==> src/rtl/cpu_types_pkg.sv <==
`default_nettype none
// ============================================================================
// Module      : cpu_types_pkg
// Description : Shared types and constants for the pipelined MIPS core.
//               Fetch-stage FSM states, redirect encodings and the bubble
//               instruction word.
// Revision    : 1.0 - initial fetch-stage additions
// ============================================================================
package cpu_types_pkg;

  // Fetch FSM: normal fetch, waiting out a miss with a pending redirect,
  // and frozen after halt.
  typedef enum logic [1:0] {
    RUN    = 2'b00,
    DRAIN  = 2'b01,
    HALTED = 2'b10
  } fetch_state_t;

  // Redirect request types coming back from later pipeline stages.
  typedef enum logic [1:0] {
    REDIR_NONE = 2'b00,
    REDIR_J    = 2'b01,
    REDIR_JR   = 2'b10,
    REDIR_BR   = 2'b11
  } redir_t;

  // sll $0,$0,0 -- the word presented on IF/ID for a bubble.
  localparam logic [31:0] NOP_INSTR = 32'h0000_0000;

endpackage : cpu_types_pkg
`default_nettype wire

==> src/rtl/npc_calc.sv <==
`default_nettype none
// ============================================================================
// Module      : npc_calc
// Description : Combinational redirect-target calculator.
// Ports       : redir_sel  - redirect type (none/J/JR/branch)
//               npc        - PC+4 of the redirecting instruction
//               j25        - jump index
//               imm16      - branch offset (words, signed)
//               rs         - JR register value
//               target     - resulting fetch address
// Revision    : 1.0 - initial release
// ============================================================================
module npc_calc
  import cpu_types_pkg::*;
(
  input  logic [1:0]  redir_sel,
  input  logic [31:0] npc,
  input  logic [25:0] j25,
  input  logic [15:0] imm16,
  input  logic [31:0] rs,
  output logic [31:0] target
);

  always_comb begin
    target = npc;
    case (redir_sel)
      REDIR_J:  target = {npc[31:28], j25, 2'b00};
      // JR target is taken verbatim, even if unaligned.
      REDIR_JR: target = rs;
      REDIR_BR: target = npc + {{14{imm16[15]}}, imm16, 2'b00};
      default:  target = npc;
    endcase
  end

endmodule : npc_calc
`default_nettype wire

==> src/rtl/fetch_stage.sv <==
`default_nettype none
// ============================================================================
// Module      : fetch_stage
// Description : Instruction fetch stage with PC, redirect handling across
//               I-cache misses, hazard stall, halt freeze and IF/ID latch.
// Ports       : CLK, nRST            - clock, async active-low reset
//               ihit, imemload       - I-cache response
//               imemREN, imemaddr    - I-cache request (addr == PC)
//               stall, halt          - hazard hold / retired halt
//               redir_*              - redirect request from later stages
//               ifid_instr/npc/valid - IF/ID latch toward decode
// Revision    : 1.0 - initial release
// ============================================================================
module fetch_stage
  import cpu_types_pkg::*;
#(
  parameter logic [31:0] PC_INIT = 32'h0000_0000
) (
  input  logic        CLK,
  input  logic        nRST,
  input  logic        ihit,
  input  logic [31:0] imemload,
  output logic        imemREN,
  output logic [31:0] imemaddr,
  input  logic        stall,
  input  logic        halt,
  input  logic [1:0]  redir_sel,
  input  logic [31:0] redir_npc,
  input  logic [25:0] redir_j25,
  input  logic [15:0] redir_imm16,
  input  logic [31:0] redir_rs,
  output logic [31:0] ifid_instr,
  output logic [31:0] ifid_npc,
  output logic        ifid_valid
);

  fetch_state_t state, state_n;
  logic [31:0]  pc, pc_n;
  logic [31:0]  pend_pc, pend_pc_n;
  logic [31:0]  instr_n, npc_n;
  logic         valid_n;
  logic [31:0]  target;
  logic [31:0]  pc_plus4;
  logic         redir;

  npc_calc u_npc_calc (
    .redir_sel (redir_sel),
    .npc       (redir_npc),
    .j25       (redir_j25),
    .imm16     (redir_imm16),
    .rs        (redir_rs),
    .target    (target)
  );

  assign redir    = (redir_sel != REDIR_NONE);
  assign pc_plus4 = pc + 32'd4;
  assign imemaddr = pc;
  assign imemREN  = (state != HALTED);

  always_ff @(posedge CLK or negedge nRST) begin
    if (!nRST) begin
      state      <= RUN;
      pc         <= PC_INIT;
      pend_pc    <= '0;
      ifid_instr <= NOP_INSTR;
      ifid_npc   <= '0;
      ifid_valid <= 1'b0;
    end else begin
      state      <= state_n;
      pc         <= pc_n;
      pend_pc    <= pend_pc_n;
      ifid_instr <= instr_n;
      ifid_npc   <= npc_n;
      ifid_valid <= valid_n;
    end
  end

  always_comb begin
    state_n   = state;
    pc_n      = pc;
    pend_pc_n = pend_pc;
    instr_n   = ifid_instr;
    npc_n     = ifid_npc;
    valid_n   = ifid_valid;

    if (state == HALTED || halt) begin
      // Halt beats everything and is sticky until reset.
      state_n = HALTED;
      instr_n = NOP_INSTR;
      npc_n   = '0;
      valid_n = 1'b0;
    end else if (state == DRAIN) begin
      instr_n = NOP_INSTR;
      npc_n   = '0;
      valid_n = 1'b0;
      if (redir) pend_pc_n = target;
      if (ihit) begin
        // Drained word is dropped; a redirect in this same cycle wins.
        pc_n    = redir ? target : pend_pc;
        state_n = RUN;
      end
    end else if (redir) begin
      instr_n = NOP_INSTR;
      npc_n   = '0;
      valid_n = 1'b0;
      if (ihit) begin
        pc_n = target;
      end else begin
        // Keep PC steady so the outstanding miss completes at its address.
        pend_pc_n = target;
        state_n   = DRAIN;
      end
    end else if (!stall) begin
      if (ihit) begin
        instr_n = imemload;
        npc_n   = pc_plus4;
        valid_n = 1'b1;
        pc_n    = pc_plus4;
      end else begin
        instr_n = NOP_INSTR;
        npc_n   = '0;
        valid_n = 1'b0;
      end
    end
  end

endmodule : fetch_stage
`default_nettype wire

==> config.mk <==
export PLATFORM = asap7
export DESIGN_NAME = fetch_stage
export DESIGN_NICKNAME = d
export VERILOG_FILES = /design/src/rtl/cpu_types_pkg.sv /design/src/rtl/npc_calc.sv /design/src/rtl/fetch_stage.sv
export SDC_FILE = /design/constraint.sdc
export NUM_CORES = 1
export LEC_CHECK = 0
export BUFFER_PORTS_ARGS = -buffer_cell BUFx2_ASAP7_75t_R
export CORE_MARGIN = 1.2
export CORE_UTILIZATION = 56
export CORNER = TC
export CTS_BUF_LIST = BUFx16f_ASAP7_75t_R
export CTS_CLUSTER_SIZE = 30
export DETAILED_ROUTE_END_ITERATION = 8
export PLACE_DENSITY_LB_ADDON = 0.12
export SLEW_MARGIN = 20
export SYNTH_ARGS = -nofsm -noshare
export SYNTH_HDL_FRONTEND = slang
export SYNTH_HIERARCHICAL = 1
export SYNTH_MINIMUM_KEEP_SIZE = 0
export SYNTH_SLANG_ARGS = --single-unit
==> constraint.sdc <==
# times in ps, capacitances in fF
create_clock -name CLK -period 580 [get_ports CLK]
set_input_delay 116 -clock CLK [delete_from_list [all_inputs] [get_ports CLK]]
set_output_delay 116 -clock CLK [all_outputs]
set_load 1 [all_outputs]
After elaboration in Yosys (flattened, before gate mapping)
Cells that the tools add are included.
- bits in writable memories: 0
- latch bits: 0
- memories: 0
- memory bits (read-only): 0
- logic and storage cells: 61
- output and inout bits: 98
- bits of input ports: 145
- register bits after elaboration: 131
- muxes and demuxes: 31
- shift operators: 0
- eq/ne operators: 13
- reductions and logical operators: 8
- bitwise gates (word level): 1
- order comparisons: 0
- $mul: 0
- div/mod/pow operators: 0
- add/sub/neg operators: 2
- operators with widths (cell ; count):
    $mux 32 ; 20
    $pmux 32 s3 ; 1
    $add 32x3->32 const B ; 1
    $add 32x32->32 ; 1
    $mux 2 ; 5
    $eq 2x2->1 const B ; 3
    $ne 2x2->1 const B ; 3
    $ne 3x1->1 const B ; 2
    $reduce_and 3->1 ; 2
    $reduce_bool 2->1 ; 3
    $mux 1 ; 5
    $reduce_and 5->1 ; 1
    $eq 2x1->1 const B ; 2
    $ne 4x1->1 const B ; 1
    $ne 3x3->1 const B ; 1
    $reduce_bool 3->1 ; 1
    $ne 2x1->1 const B ; 1
    $logic_or 1x1->1 ; 1
    $not 1->1 ; 1

Logic depth before layout (Yosys ltp)
Gate-level depths: netlist (run 1).
- depth in word-level cells: 6
- gate-level depth with buffers: 14
- depth with buffers taken out: 13

Cells and area by module
The synthesis (run 1) kept the hierarchy.
- by module, submodules not included (module ; area each (um^2) ; times used ; sequential area each (um^2) ; cells each):
    fetch_stage ; 95.820 ; 1 ; 49.659 ; 644
    npc_calc ; 47.254 ; 1 ; 0.000 ; 454

Least setup slack after synthesis (run 1)
Ideal clock, no wire load.
- path kind: input -> register
- start: input port redir_imm16[0]
- end: register pc[24] (netlist: imemaddr[24])
- arrival time: 465.0 ps
- slack: 106.3 ps
- stages on the path: 13
- required time: 571.3 ps
- buffers on the path: 0
- library setup time: 8.7 ps
- cell sequence: AND2x2 > FAx1 > INVx1 > MAJx2 > OA211x2 > OA211x2 > NOR2x1 > AO211x2 > AOI211x1 > OR3x1 > AO22x1 > AND2x2 > AO221x1
- word-level cells in the longest chain between the ends: 5
- elaborated cells between the ends (all ways): 7
- classes of those cells: add/sub: 1; mux: 6
- RTL lines (element ; line ; source):
    start, declared ; fetch_stage.sv:30 ; input logic [15:0] redir_imm16,
    $add 32x32->32 (*) ; npc_calc.sv:30 ; REDIR_BR: target = npc + {{14{imm16[15]}}, imm16, 2'b00};
    $pmux 32 s3 (*) ; npc_calc.sv:26 ; case (redir_sel)
    named net target[24] ; fetch_stage.sv:42 ; logic [31:0] target;
    $mux 32, on equally long branches ; - ;
    $mux 32, on equally long branches ; fetch_stage.sv:102, fetch_stage.sv:97 ;
    $mux 32 (*) ; fetch_stage.sv:92 ; end else if (state == DRAIN) begin
    end signal, assigned ; fetch_stage.sv:70 ; pc <= pc_n;
    end, declared ; fetch_stage.sv:38 ; logic [31:0] pc, pc_n;
The timed path passes the listed nets; every way through them passes the cells marked *. The select of a mux whose other input is x is not followed.
A chain may end at the register's enable or synchronous reset.

Worst setup path in the final report (run 1)
- start: input port redir_npc[2]
- end: register pc[24] (netlist: imemaddr[24])
- word-level cells in the longest chain between the ends: 5
- elaborated cells between the ends (all ways): 7
- classes of those cells: add/sub: 1; mux: 6
- RTL lines (element ; line ; source):
    start, declared ; fetch_stage.sv:28 ; input logic [31:0] redir_npc,
    $add 32x32->32 (*) ; npc_calc.sv:30 ;
    $pmux 32 s3 (*) ; npc_calc.sv:26 ;
    named net target[24] ; fetch_stage.sv:42 ;
    $mux 32, on equally long branches ; - ;
    $mux 32, on equally long branches ; fetch_stage.sv:102, fetch_stage.sv:97 ;
    $mux 32 (*) ; fetch_stage.sv:92 ;
Marked as above.

==> results.yml, run 1 <==
run_status:
  outcome: "finished, final reports clean"
logic_synthesis:
  ys.flop_type: "DFFASRHQNx1"
  ys_warn_count: 33
  yosysSeqAreaShare_pct: 34.71
  synth_seq_cells: 131
  synth_xor_area_share_pct: 6.002
  synth_comb_area_leader: "compound AO/OA/AOI/OAI gates"
  async_flop_share_pct: 100.0
  synthSimpleGateAreaFrac_pct: 19.24
  synth_compound_area_share_pct: 29.97
  synthesis.area_um2: 143.1
  syn-instance-count: 1098
  synth-adder-area-share_pct: 1.335
  ys_types: 46
  postSynthAreaPerCell_um2: 0.1303
die:
  die_area_um2: 338.0
  fp.dieW_um: 18.38
  start_util_pct: 57.35
  rows: 58
  coreArea_um2: 249.5
  io_pins: 243
  die_h_um: 18.38
sta:
  fmax_mhz: 2162
  finalSetupViolations: 0
  rsz0062_at_grt: "false"
  slew_headroom_pct: 48.69
  fin_crit_ps: 462.6
  hold_viol_final: 0
  tightest_slew_ps: 164.2
  fin_worst_skew_ps: 7.284
  slew_viol_final: 0
  timing.hold.ws_ps: 56.60
  fin_crit_sh_pct: 79.77
  final.setup.tns_ps: 0
placement:
  placed_area_um2: 165.6
  dp.final_hpwl_mm: 2.706
  portBuffers: 242
  gp_congestion: 0.5683
clocking:
  clockBufferDepth: 2
  cts_setup_buffers: 0
  numCtsBuffers: 17
  cts_resized: 0
  path_clk_slew_ps: 12
  cts.sinks: 131
  h-tree-depth: 4
  postCtsHoldBufs: 0
  clk_latency_ps: 61
  cts_tree: "done"
  root_buffer: "BUFx16f"
min_path:
  hold_class: "flop to flop"
  hp-start: "ifid_npc[3]"
global_route:
  grt_max_degree: 99
  overflow: 0
  grt_pass1_vias: 10954
  grt_pass1_wl_mm: 5.595
  grt_use_total_pct: 12.44
final_layout:
  multiInputGateArea_um2: 80.92
  register_area_um2: 49.66
  final_common_cell: "BUFx2"
  final_area_um2: 175.3
  nets: 1574
  syn2layout_area_growth_pct: 22.52
  final_cell_mix: "BUFx2, INVx1, DFFASRHQNx1, TIEHIx1, AO21x1"
  fill_cells: 1394
  antenna_cells: 0
  drive_gt1_share_pct: 36.16
route:
  drtIter0Drc: 372
  wirelength_mm: 3.517
  vias_per_cell: 7.792
  detail-route-antenna-nets: 0
  first_pass_iters: 4
  wl_per_cell_um: 2.259
  num_vias: 12132
  drc_errors: 0
worst_setup_path:
  r2r_slack_ps: 167
  ff2ff_path_depth: 5
  r2r-start: "imemaddr[2]"
  arrival_ps: 510
  crit_start: "redir_npc[2]"
  worstSetupEndpointType: "flop"
  critPathKind: "input pin to flop"
  cp-start-kind: "input pin"
  crit_fanout: 5
  required_ps: 627
  endpoint: "imemaddr[24]"
  timing.rr.end: "imemaddr[28]"
pwr:
  netSwitchingFraction_pct: 34.40
  power.density_nw_per_um2: 4964
  power_switching_mw: 0.2994
  peakVddDrop_uv: 3499
  clkPwrFrac_pct: 42.3
  internal_power_mw: 0.5707
  p_comb_share_pct: 27.9
  p_leak_nw: 127.9
  power_mw: 0.8702
  sequentialPowerShare_pct: 29.7
flow_run:
  cap_violations: 0
critical path, cell delays in order:
cell      delay, ps
BUFx2            21
AND2x2           26
FAx1             30
INVx1            16
MAJx2            33
OA211x2          35
OA211x2          38
NOR2x1           27
AO211x2          40
AOI211x1         18
OR3x1            32
AO22x1           27
AND2x2           20
AO221x1          30
registers in the layout, summed over array words and instances (netlist names):
| signal | flops |
|---|---|
| imemaddr | 32 |
| pend_pc | 32 |
| ifid_valid | 1 |
| ifid_npc | 32 |
| state | 2 |
| ifid_instr | 32 |
layer usage:
metal	track usage (%)	up-vias	wire length [µm]
M7	0	-	0
M4	4.404	159	485
M6	0	0	0
M5	3.635	0	152
M3	23.32	985	1618
M1	-	4467	-
M2	29.98	6521	1261
cell usage after synthesis (11+ instances only):
master       count  share of area (%)
INVx1          147                4.5
DFFASRHQNx1    131                 35
AO21x1         123                7.5
BUFx2           74                3.8
AO32x1          62                5.1
AND2x2          54                3.3
NAND2x1         47                2.9
NOR2x1          45                2.8
OA21x2          36                2.6
AND3x1          32                2.0
OR4x1           29                2.1
XOR2x2          26                2.9
AO22x1          25                2.3
OA211x2         25                2.0
OR2x2           25                1.5
OR3x1           25                1.5
XNOR2x2         21                2.4
AO221x1         20                2.0
OAI21x1         19                1.5
AND4x1          17                1.2
MAJx2           13                1.2
OAI22x1         13                1.3
AOI21x1         12               0.98
OR5x1           11               0.90
power by group through the flow:
stage          logic [mW]  registers (mW)  clock network (mW)
2_1_floorplan       0.185           0.256                   0
3_3_place_gp        0.237           0.261                   0
3_5_place_dp        0.239           0.262                   0
4_1_cts             0.240           0.258               0.369
5_1_grt             0.255           0.260               0.379
6_report            0.243           0.259               0.368
metrics by stage:
step / instances / util [%] / worst slack [ps]
after detailed placement: 1523 / 66.39 / 62.78
after global placement: 1523 / 66.39 / 65.87
after global routing: 1557 / 70.27 / 106.8
after CTS: 1555 / 69.92 / 120.1
after floorplan: 1228 / - / 106.3
final: 1557 / 70.27 / 117.4
how the worst min path moves through the flow:
| stage | slack (ps) | to | depth (start not counted) |
|---|---|---|---|
| 2_1_floorplan | 55 | ifid_npc[18] | 1 |
| 3_3_place_gp | 57 | ifid_npc[3] | 1 |
| 3_5_place_dp | 57 | ifid_npc[3] | 1 |
| 4_1_cts | 57 | ifid_npc[3] | 1 |
| 5_1_grt | 56 | ifid_instr[6] | 1 |
| 6_report | 57 | ifid_npc[3] | 1 |
kinds of logic after synthesis:
| family | Yosys count |
|---|---|
| compound gates | 374 |
| xor+xnor | 53 |
| fa+ha+maj | 14 |
| buf+inv | 228 |
| flops | 131 |
| other cells | 1 |
| simple gates | 297 |
area by class of cell:
class                      count  area share [%]
sequential                   131           28.33
timing repair buffer         261           11.59
tap                          116           1.930
clock buffer                  17           3.111
tie                          131           3.269
clock inverter                15           1.905
inverter                     148           3.701
multi-input combinational    738           46.16
No activity file was read; power rests on OpenSTA's default activity.
==> inputs of run 2 (changes only) <==
- ABC_AREA: not set -> 1
- CORE_UTILIZATION: 56 -> 57
- clock period: 580 -> 432 ps (I/O delays scaled with it)
==> results.yml, run 2 <==
sta:
  slew_headroom_pct: 41.97
  hold_viol_final: 0
  fin_crit_sh_pct: 85.22
  tightest_slew_ps: 185.7
  fin_crit_ps: 368.1
  fmax_mhz: 2716
  slew_viol_final: 0
  final.setup.tns_ps: 0
  timing.hold.ws_ps: 45.46
  rsz0062_at_grt: "false"
  finalSetupViolations: 0
  fin_worst_skew_ps: 6.107
logic_synthesis:
  postSynthAreaPerCell_um2: 0.1286
  ys.flop_type: "DFFASRHQNx1"
  ys_warn_count: 33
  yosysSeqAreaShare_pct: 31.03
  synth_seq_cells: 131
  async_flop_share_pct: 100.0
  synth_top_area_share_pct: 31.03
  ys_types: 44
  synth_most_common_cell: "INVx1"
  yosys.area.top_type: "DFFASRHQNx1"
  netlist_top_cells_count: "INVx1, NAND2x1, DFFASRHQNx1"
  synthesis.area_um2: 160.1
  synth.area.top_cells: "DFFASRHQNx1, NAND2x1, NOR2x1"
  syn-instance-count: 1245
worst_setup_path:
  crit_fanout: 3
  critPathKind: "input pin to flop"
  worstSetupEndpointType: "flop"
  required_ps: 467
  r2r_slack_ps: 89
  cp-start-kind: "input pin"
  timing.rr.end: "ifid_npc[26]"
  arrival_ps: 403
  ff2ff_path_depth: 7
  r2r-start: "state[0]"
route:
  first_pass_iters: 4
  wirelength_mm: 3.781
  vias_per_cell: 7.061
  wl_per_cell_um: 2.156
  drc_errors: 0
  drtIter0Drc: 245
  num_vias: 12385
  detail-route-antenna-nets: 0
pwr:
  power.density_nw_per_um2: 4992
  clkPwrFrac_pct: 48.9
  peakVddDrop_uv: 5543
  power_switching_mw: 0.3298
  sequentialPowerShare_pct: 25.6
  netSwitchingFraction_pct: 34.34
  p_leak_nw: 154.0
  internal_power_mw: 0.6304
  power_mw: 0.9603
  p_comb_share_pct: 25.4
clocking:
  numCtsBuffers: 17
  cts.sinks: 131
  cts_setup_buffers: 0
  cts_tree: "done"
  cts_resized: 0
  h-tree-depth: 4
  postCtsHoldBufs: 0
  clockBufferDepth: 2
  clk_latency_ps: 61
  root_buffer: "BUFx16f"
  path_clk_slew_ps: 12
final_layout:
  final_cell_mix: "BUFx2, INVx1, NAND2x1"
  register_area_um2: 49.66
  multiInputGateArea_um2: 96.94
  syn2layout_area_growth_pct: 20.19
  final_cells: 1754
  fill_cells: 1534
  nets: 1766
  drive_gt1_share_pct: 32.35
  final_common_cell: "BUFx2"
  antenna_cells: 0
die:
  io_pins: 243
  coreArea_um2: 274.8
  die_h_um: 19.16
  fp.dieW_um: 19.16
  die_area_um2: 367.0
  start_util_pct: 58.24
  rows: 61
placement:
  portBuffers: 242
  dp.final_hpwl_mm: 3.094
  dp.cells: 1723
  gp_congestion: 0.5773
min_path:
  hold_class: "input pin to asynchronous set/reset pin"
global_route:
  grt_pass1_wl_mm: 5.924
  grt_use_total_pct: 12.54
  overflow: 0
  grt_max_degree: 64
  grt_pass1_vias: 11524
flow_run:
  cap_violations: 0
run_status:
  outcome: "finished, final reports clean"
## run 2: kinds of logic (layout without fill, tap and decap cells)
| family | count (synthesis) | count (layout) | share of synthesized area (%) |
|---|---|---|---|
| other cells | 1 | 131 | 0.02733 |
| buf+inv | 243 | 500 | 8.380 |
| fa+ha+maj | 2 | 2 | 0.2095 |
| flops | 131 | 131 | 31.03 |
| xor+xnor | 61 | 61 | 6.140 |
| compound gates | 389 | 389 | 28.17 |
| simple gates | 418 | 418 | 26.05 |
## run 2: worst max-delay path, stage by stage
cell	delay [ps]
BUFx2	17
NAND2x1	15
INVx1	14
FAx1	31
NOR2x1	25
AOI21x1	20
NOR2x1	22
NOR2x1	27
INVx1	13
AO21x1	26
XNOR2x1	22
OAI21x1	16
NAND2x1	11
OA211x2	43
AOI21x1	12
## run 2: per-stage QoR
step | utilization, % | cell area, µm² | worst slack, ps
floorplan | - | 165.7 | 21.11
global placement | 67.53 | 185.6 | 10.09
detailed placement | 67.53 | 185.6 | 5.943
CTS | 70.00 | 192.4 | 65.93
global route | 70.00 | 192.4 | 53.99
finish | 70.00 | 192.4 | 63.85
## run 2: metal layers
| layer | routed length, µm | share of wire [%] | GRT usage, % |
|---|---|---|---|
| M7 | 1 | 0.026 | 0 |
| M3 | 1873 | 50 | 25.67 |
| M2 | 1310 | 35 | 28.60 |
| M4 | 401 | 11 | 2.915 |
| M5 | 194 | 5.1 | 4.140 |
| M6 | 0 | 0 | 0 |
## run 2: power by group through the flow
stage	Clock [mW]	Sequential (mW)	Combinational, mW
floorplan	0	0.251	0.182
global placement	0	0.251	0.242
detailed placement	0	0.251	0.244
CTS	0.472	0.246	0.244
global route	0.486	0.246	0.256
finish	0.470	0.246	0.244
## run 2: layout make-up
type,instances,share of cell area [%]
multi-input combinational,870,50.39
sequential,131,25.81
timing repair buffer,275,10.93
inverter,194,4.510
tie,131,2.979
clock buffer,17,2.835
tap,122,1.849
clock inverter,14,0.6897
## run 2: worst max-delay path by stage
| stage | start | endpoint | slack [ps] | depth (start not counted) |
|---|---|---|---|---|
| finish | redir_imm16[0] | imemaddr[18] | 64 | 15 |
| detailed placement | redir_imm16[0] | imemaddr[18] | 6 | 15 |
| floorplan | redir_imm16[0] | imemaddr[18] | 21 | 14 |
| global placement | redir_imm16[0] | imemaddr[18] | 10 | 15 |
| global route | redir_imm16[0] | imemaddr[18] | 54 | 15 |
| CTS | redir_imm16[0] | imemaddr[18] | 66 | 15 |
==> inputs of run 3 (changes only) <==
- CORE_ASPECT_RATIO: not set -> 0.75
==> results.yml, run 3 (synthesized netlist as in run 2, its figures left out) <==
clocking:
  numCtsBuffers: 17
  cts_tree: "done"
  path_clk_slew_ps: 11
  h-tree-depth: 4
  cts_setup_buffers: 0
  root_buffer: "BUFx16f"
  postCtsHoldBufs: 0
  clk_latency_ps: 60
  cts.sinks: 131
  clockBufferDepth: 2
  cts_resized: 0
placement:
  gp_congestion: 0.6099
  portBuffers: 242
  dp.cells: 1702
  dp.final_hpwl_mm: 3.260
route:
  detail-route-antenna-nets: 0
  drtIter0Drc: 352
  wl_per_cell_um: 2.320
  num_vias: 12839
  first_pass_iters: 4
  drc_errors: 0
  wirelength_mm: 4.023
  vias_per_cell: 7.404
die:
  coreArea_um2: 275.9
  io_pins: 243
  die_h_um: 16.91
  start_util_pct: 58.02
  fp.dieW_um: 21.75
  die_area_um2: 367.8
  rows: 53
final_layout:
  fill_cells: 1579
  syn2layout_area_growth_pct: 19.80
  final_common_cell: "BUFx2"
  final_cells: 1734
  post-route-util_pct: 69.51
  drive_gt1_share_pct: 32.13
  multiInputGateArea_um2: 96.94
  nets: 1761
  register_area_um2: 49.66
  antenna_cells: 0
  final_cell_mix: "BUFx2, INVx1, NAND2x1"
pwr:
  power_mw: 0.9650
  p_comb_share_pct: 25.4
  p_leak_nw: 153.4
  peakVddDrop_uv: 4076
  power_switching_mw: 0.3355
  netSwitchingFraction_pct: 34.76
  clkPwrFrac_pct: 49.1
  sequentialPowerShare_pct: 25.5
  power.density_nw_per_um2: 5032
  internal_power_mw: 0.6294
global_route:
  grt_max_degree: 54
  grt_use_total_pct: 13.26
  overflow: 0
  grt_pass1_vias: 11730
  grt_pass1_wl_mm: 6.255
sta:
  fin_crit_sh_pct: 85.65
  final.setup.tns_ps: 0
  fin_crit_ps: 370.0
  timing.hold.ws_ps: 42.71
  finalSetupViolations: 0
  fin_worst_skew_ps: 6.268
  slew_viol_final: 0
  hold_viol_final: 0
  fmax_mhz: 2703
  tightest_slew_ps: 141.9
  slew_headroom_pct: 55.66
  rsz0062_at_grt: "false"
worst_setup_path:
  arrival_ps: 405
  ff2ff_path_depth: 7
  worst_path_largest_cell_delay_ps: 43
  worstSetupEndpointType: "flop"
  cp_top_family: "compound AO/OA/AOI/OAI gates"
  required_ps: 467
  cp_cell_sequence: "BUFx2 > NAND2x1 > INVx1 > FAx1 > NOR2x1 > AOI21x1 > NOR2x1 > NOR2x1 > INVx1 > AO21x1 > XNOR2x1 > OAI21x1 > NAND2x1 > OA211x2 > AOI21x1"
  crit_slowest_cell: "OA211x2"
  critPathKind: "input pin to flop"
  crit_buf_inv: 3
  path_depth: 15
  cp-start-kind: "input pin"
  crit_fanout: 3
  timing.critical_path.mode_cell: "NOR2x1"
flow_run:
  cap_violations: 0
run_status:
  outcome: "finished, final reports clean"
min_path:
  hold_class: "input pin to asynchronous set/reset pin"
run 3: changes by cell type in the layout (fill, tap and decap cells not counted):
cell,change
BUFx6f,+1
INVx3,-2
INVx1,+1
INVx5,-1
CKINVDCx5p33,+1
BUFx3,-6
INVx2,+2
run 3: routing by layer:
layer	routed length, µm	share of wire (%)	GRT usage, %	vias up
M7	0	0	0	-
M6	0	0	0	0
M5	142	3.5	3.000	0
M4	573	14	4.767	182
M3	1795	45	24.28	1033
M2	1512	38	33.09	6893
M1	-	-	-	4731
run 3: path summary, 6_finish.rpt:
kind                                start        endpoint  slack (ps)
min                                  nRST    ifid_npc[21]          43
min in group CLK             imemload[21]  ifid_instr[21]          49
max                        redir_imm16[0]    imemaddr[18]          62
max in group asynchronous            nRST    ifid_npc[17]         255
min reg2reg                   ifid_npc[4]     ifid_npc[4]          56
max reg2reg                      state[0]    ifid_npc[29]          74
run 3: power groups by stage:
stage / logic, mW / registers (mW) / clock network [mW]
floorplan: 0.182 / 0.251 / 0
global placement: 0.242 / 0.251 / 0
detailed placement: 0.243 / 0.251 / 0
CTS: 0.244 / 0.246 / 0.476
global route: 0.257 / 0.246 / 0.489
finish: 0.245 / 0.246 / 0.474
run 3: metrics by stage:
step	setup slack [ps]	cell area, µm²
after global placement	8.750	184.7
after floorplan	21.11	165.7
after global routing	47.70	191.8
final	61.99	191.8
after detailed placement	4.049	184.7
after CTS	65.10	191.8
run 3: cell type report:
cell class                      count  share of cell area [%]
Inverter                          194                   4.524
Clock buffer                       17                   2.844
Tie cell                          131                   2.988
Multi-Input combinational cell    870                   50.56
Timing Repair Buffer              270                   10.77
Sequential cell                   131                   25.90
Clock inverter                     15                  0.8136
Tap cell                          106                   1.612
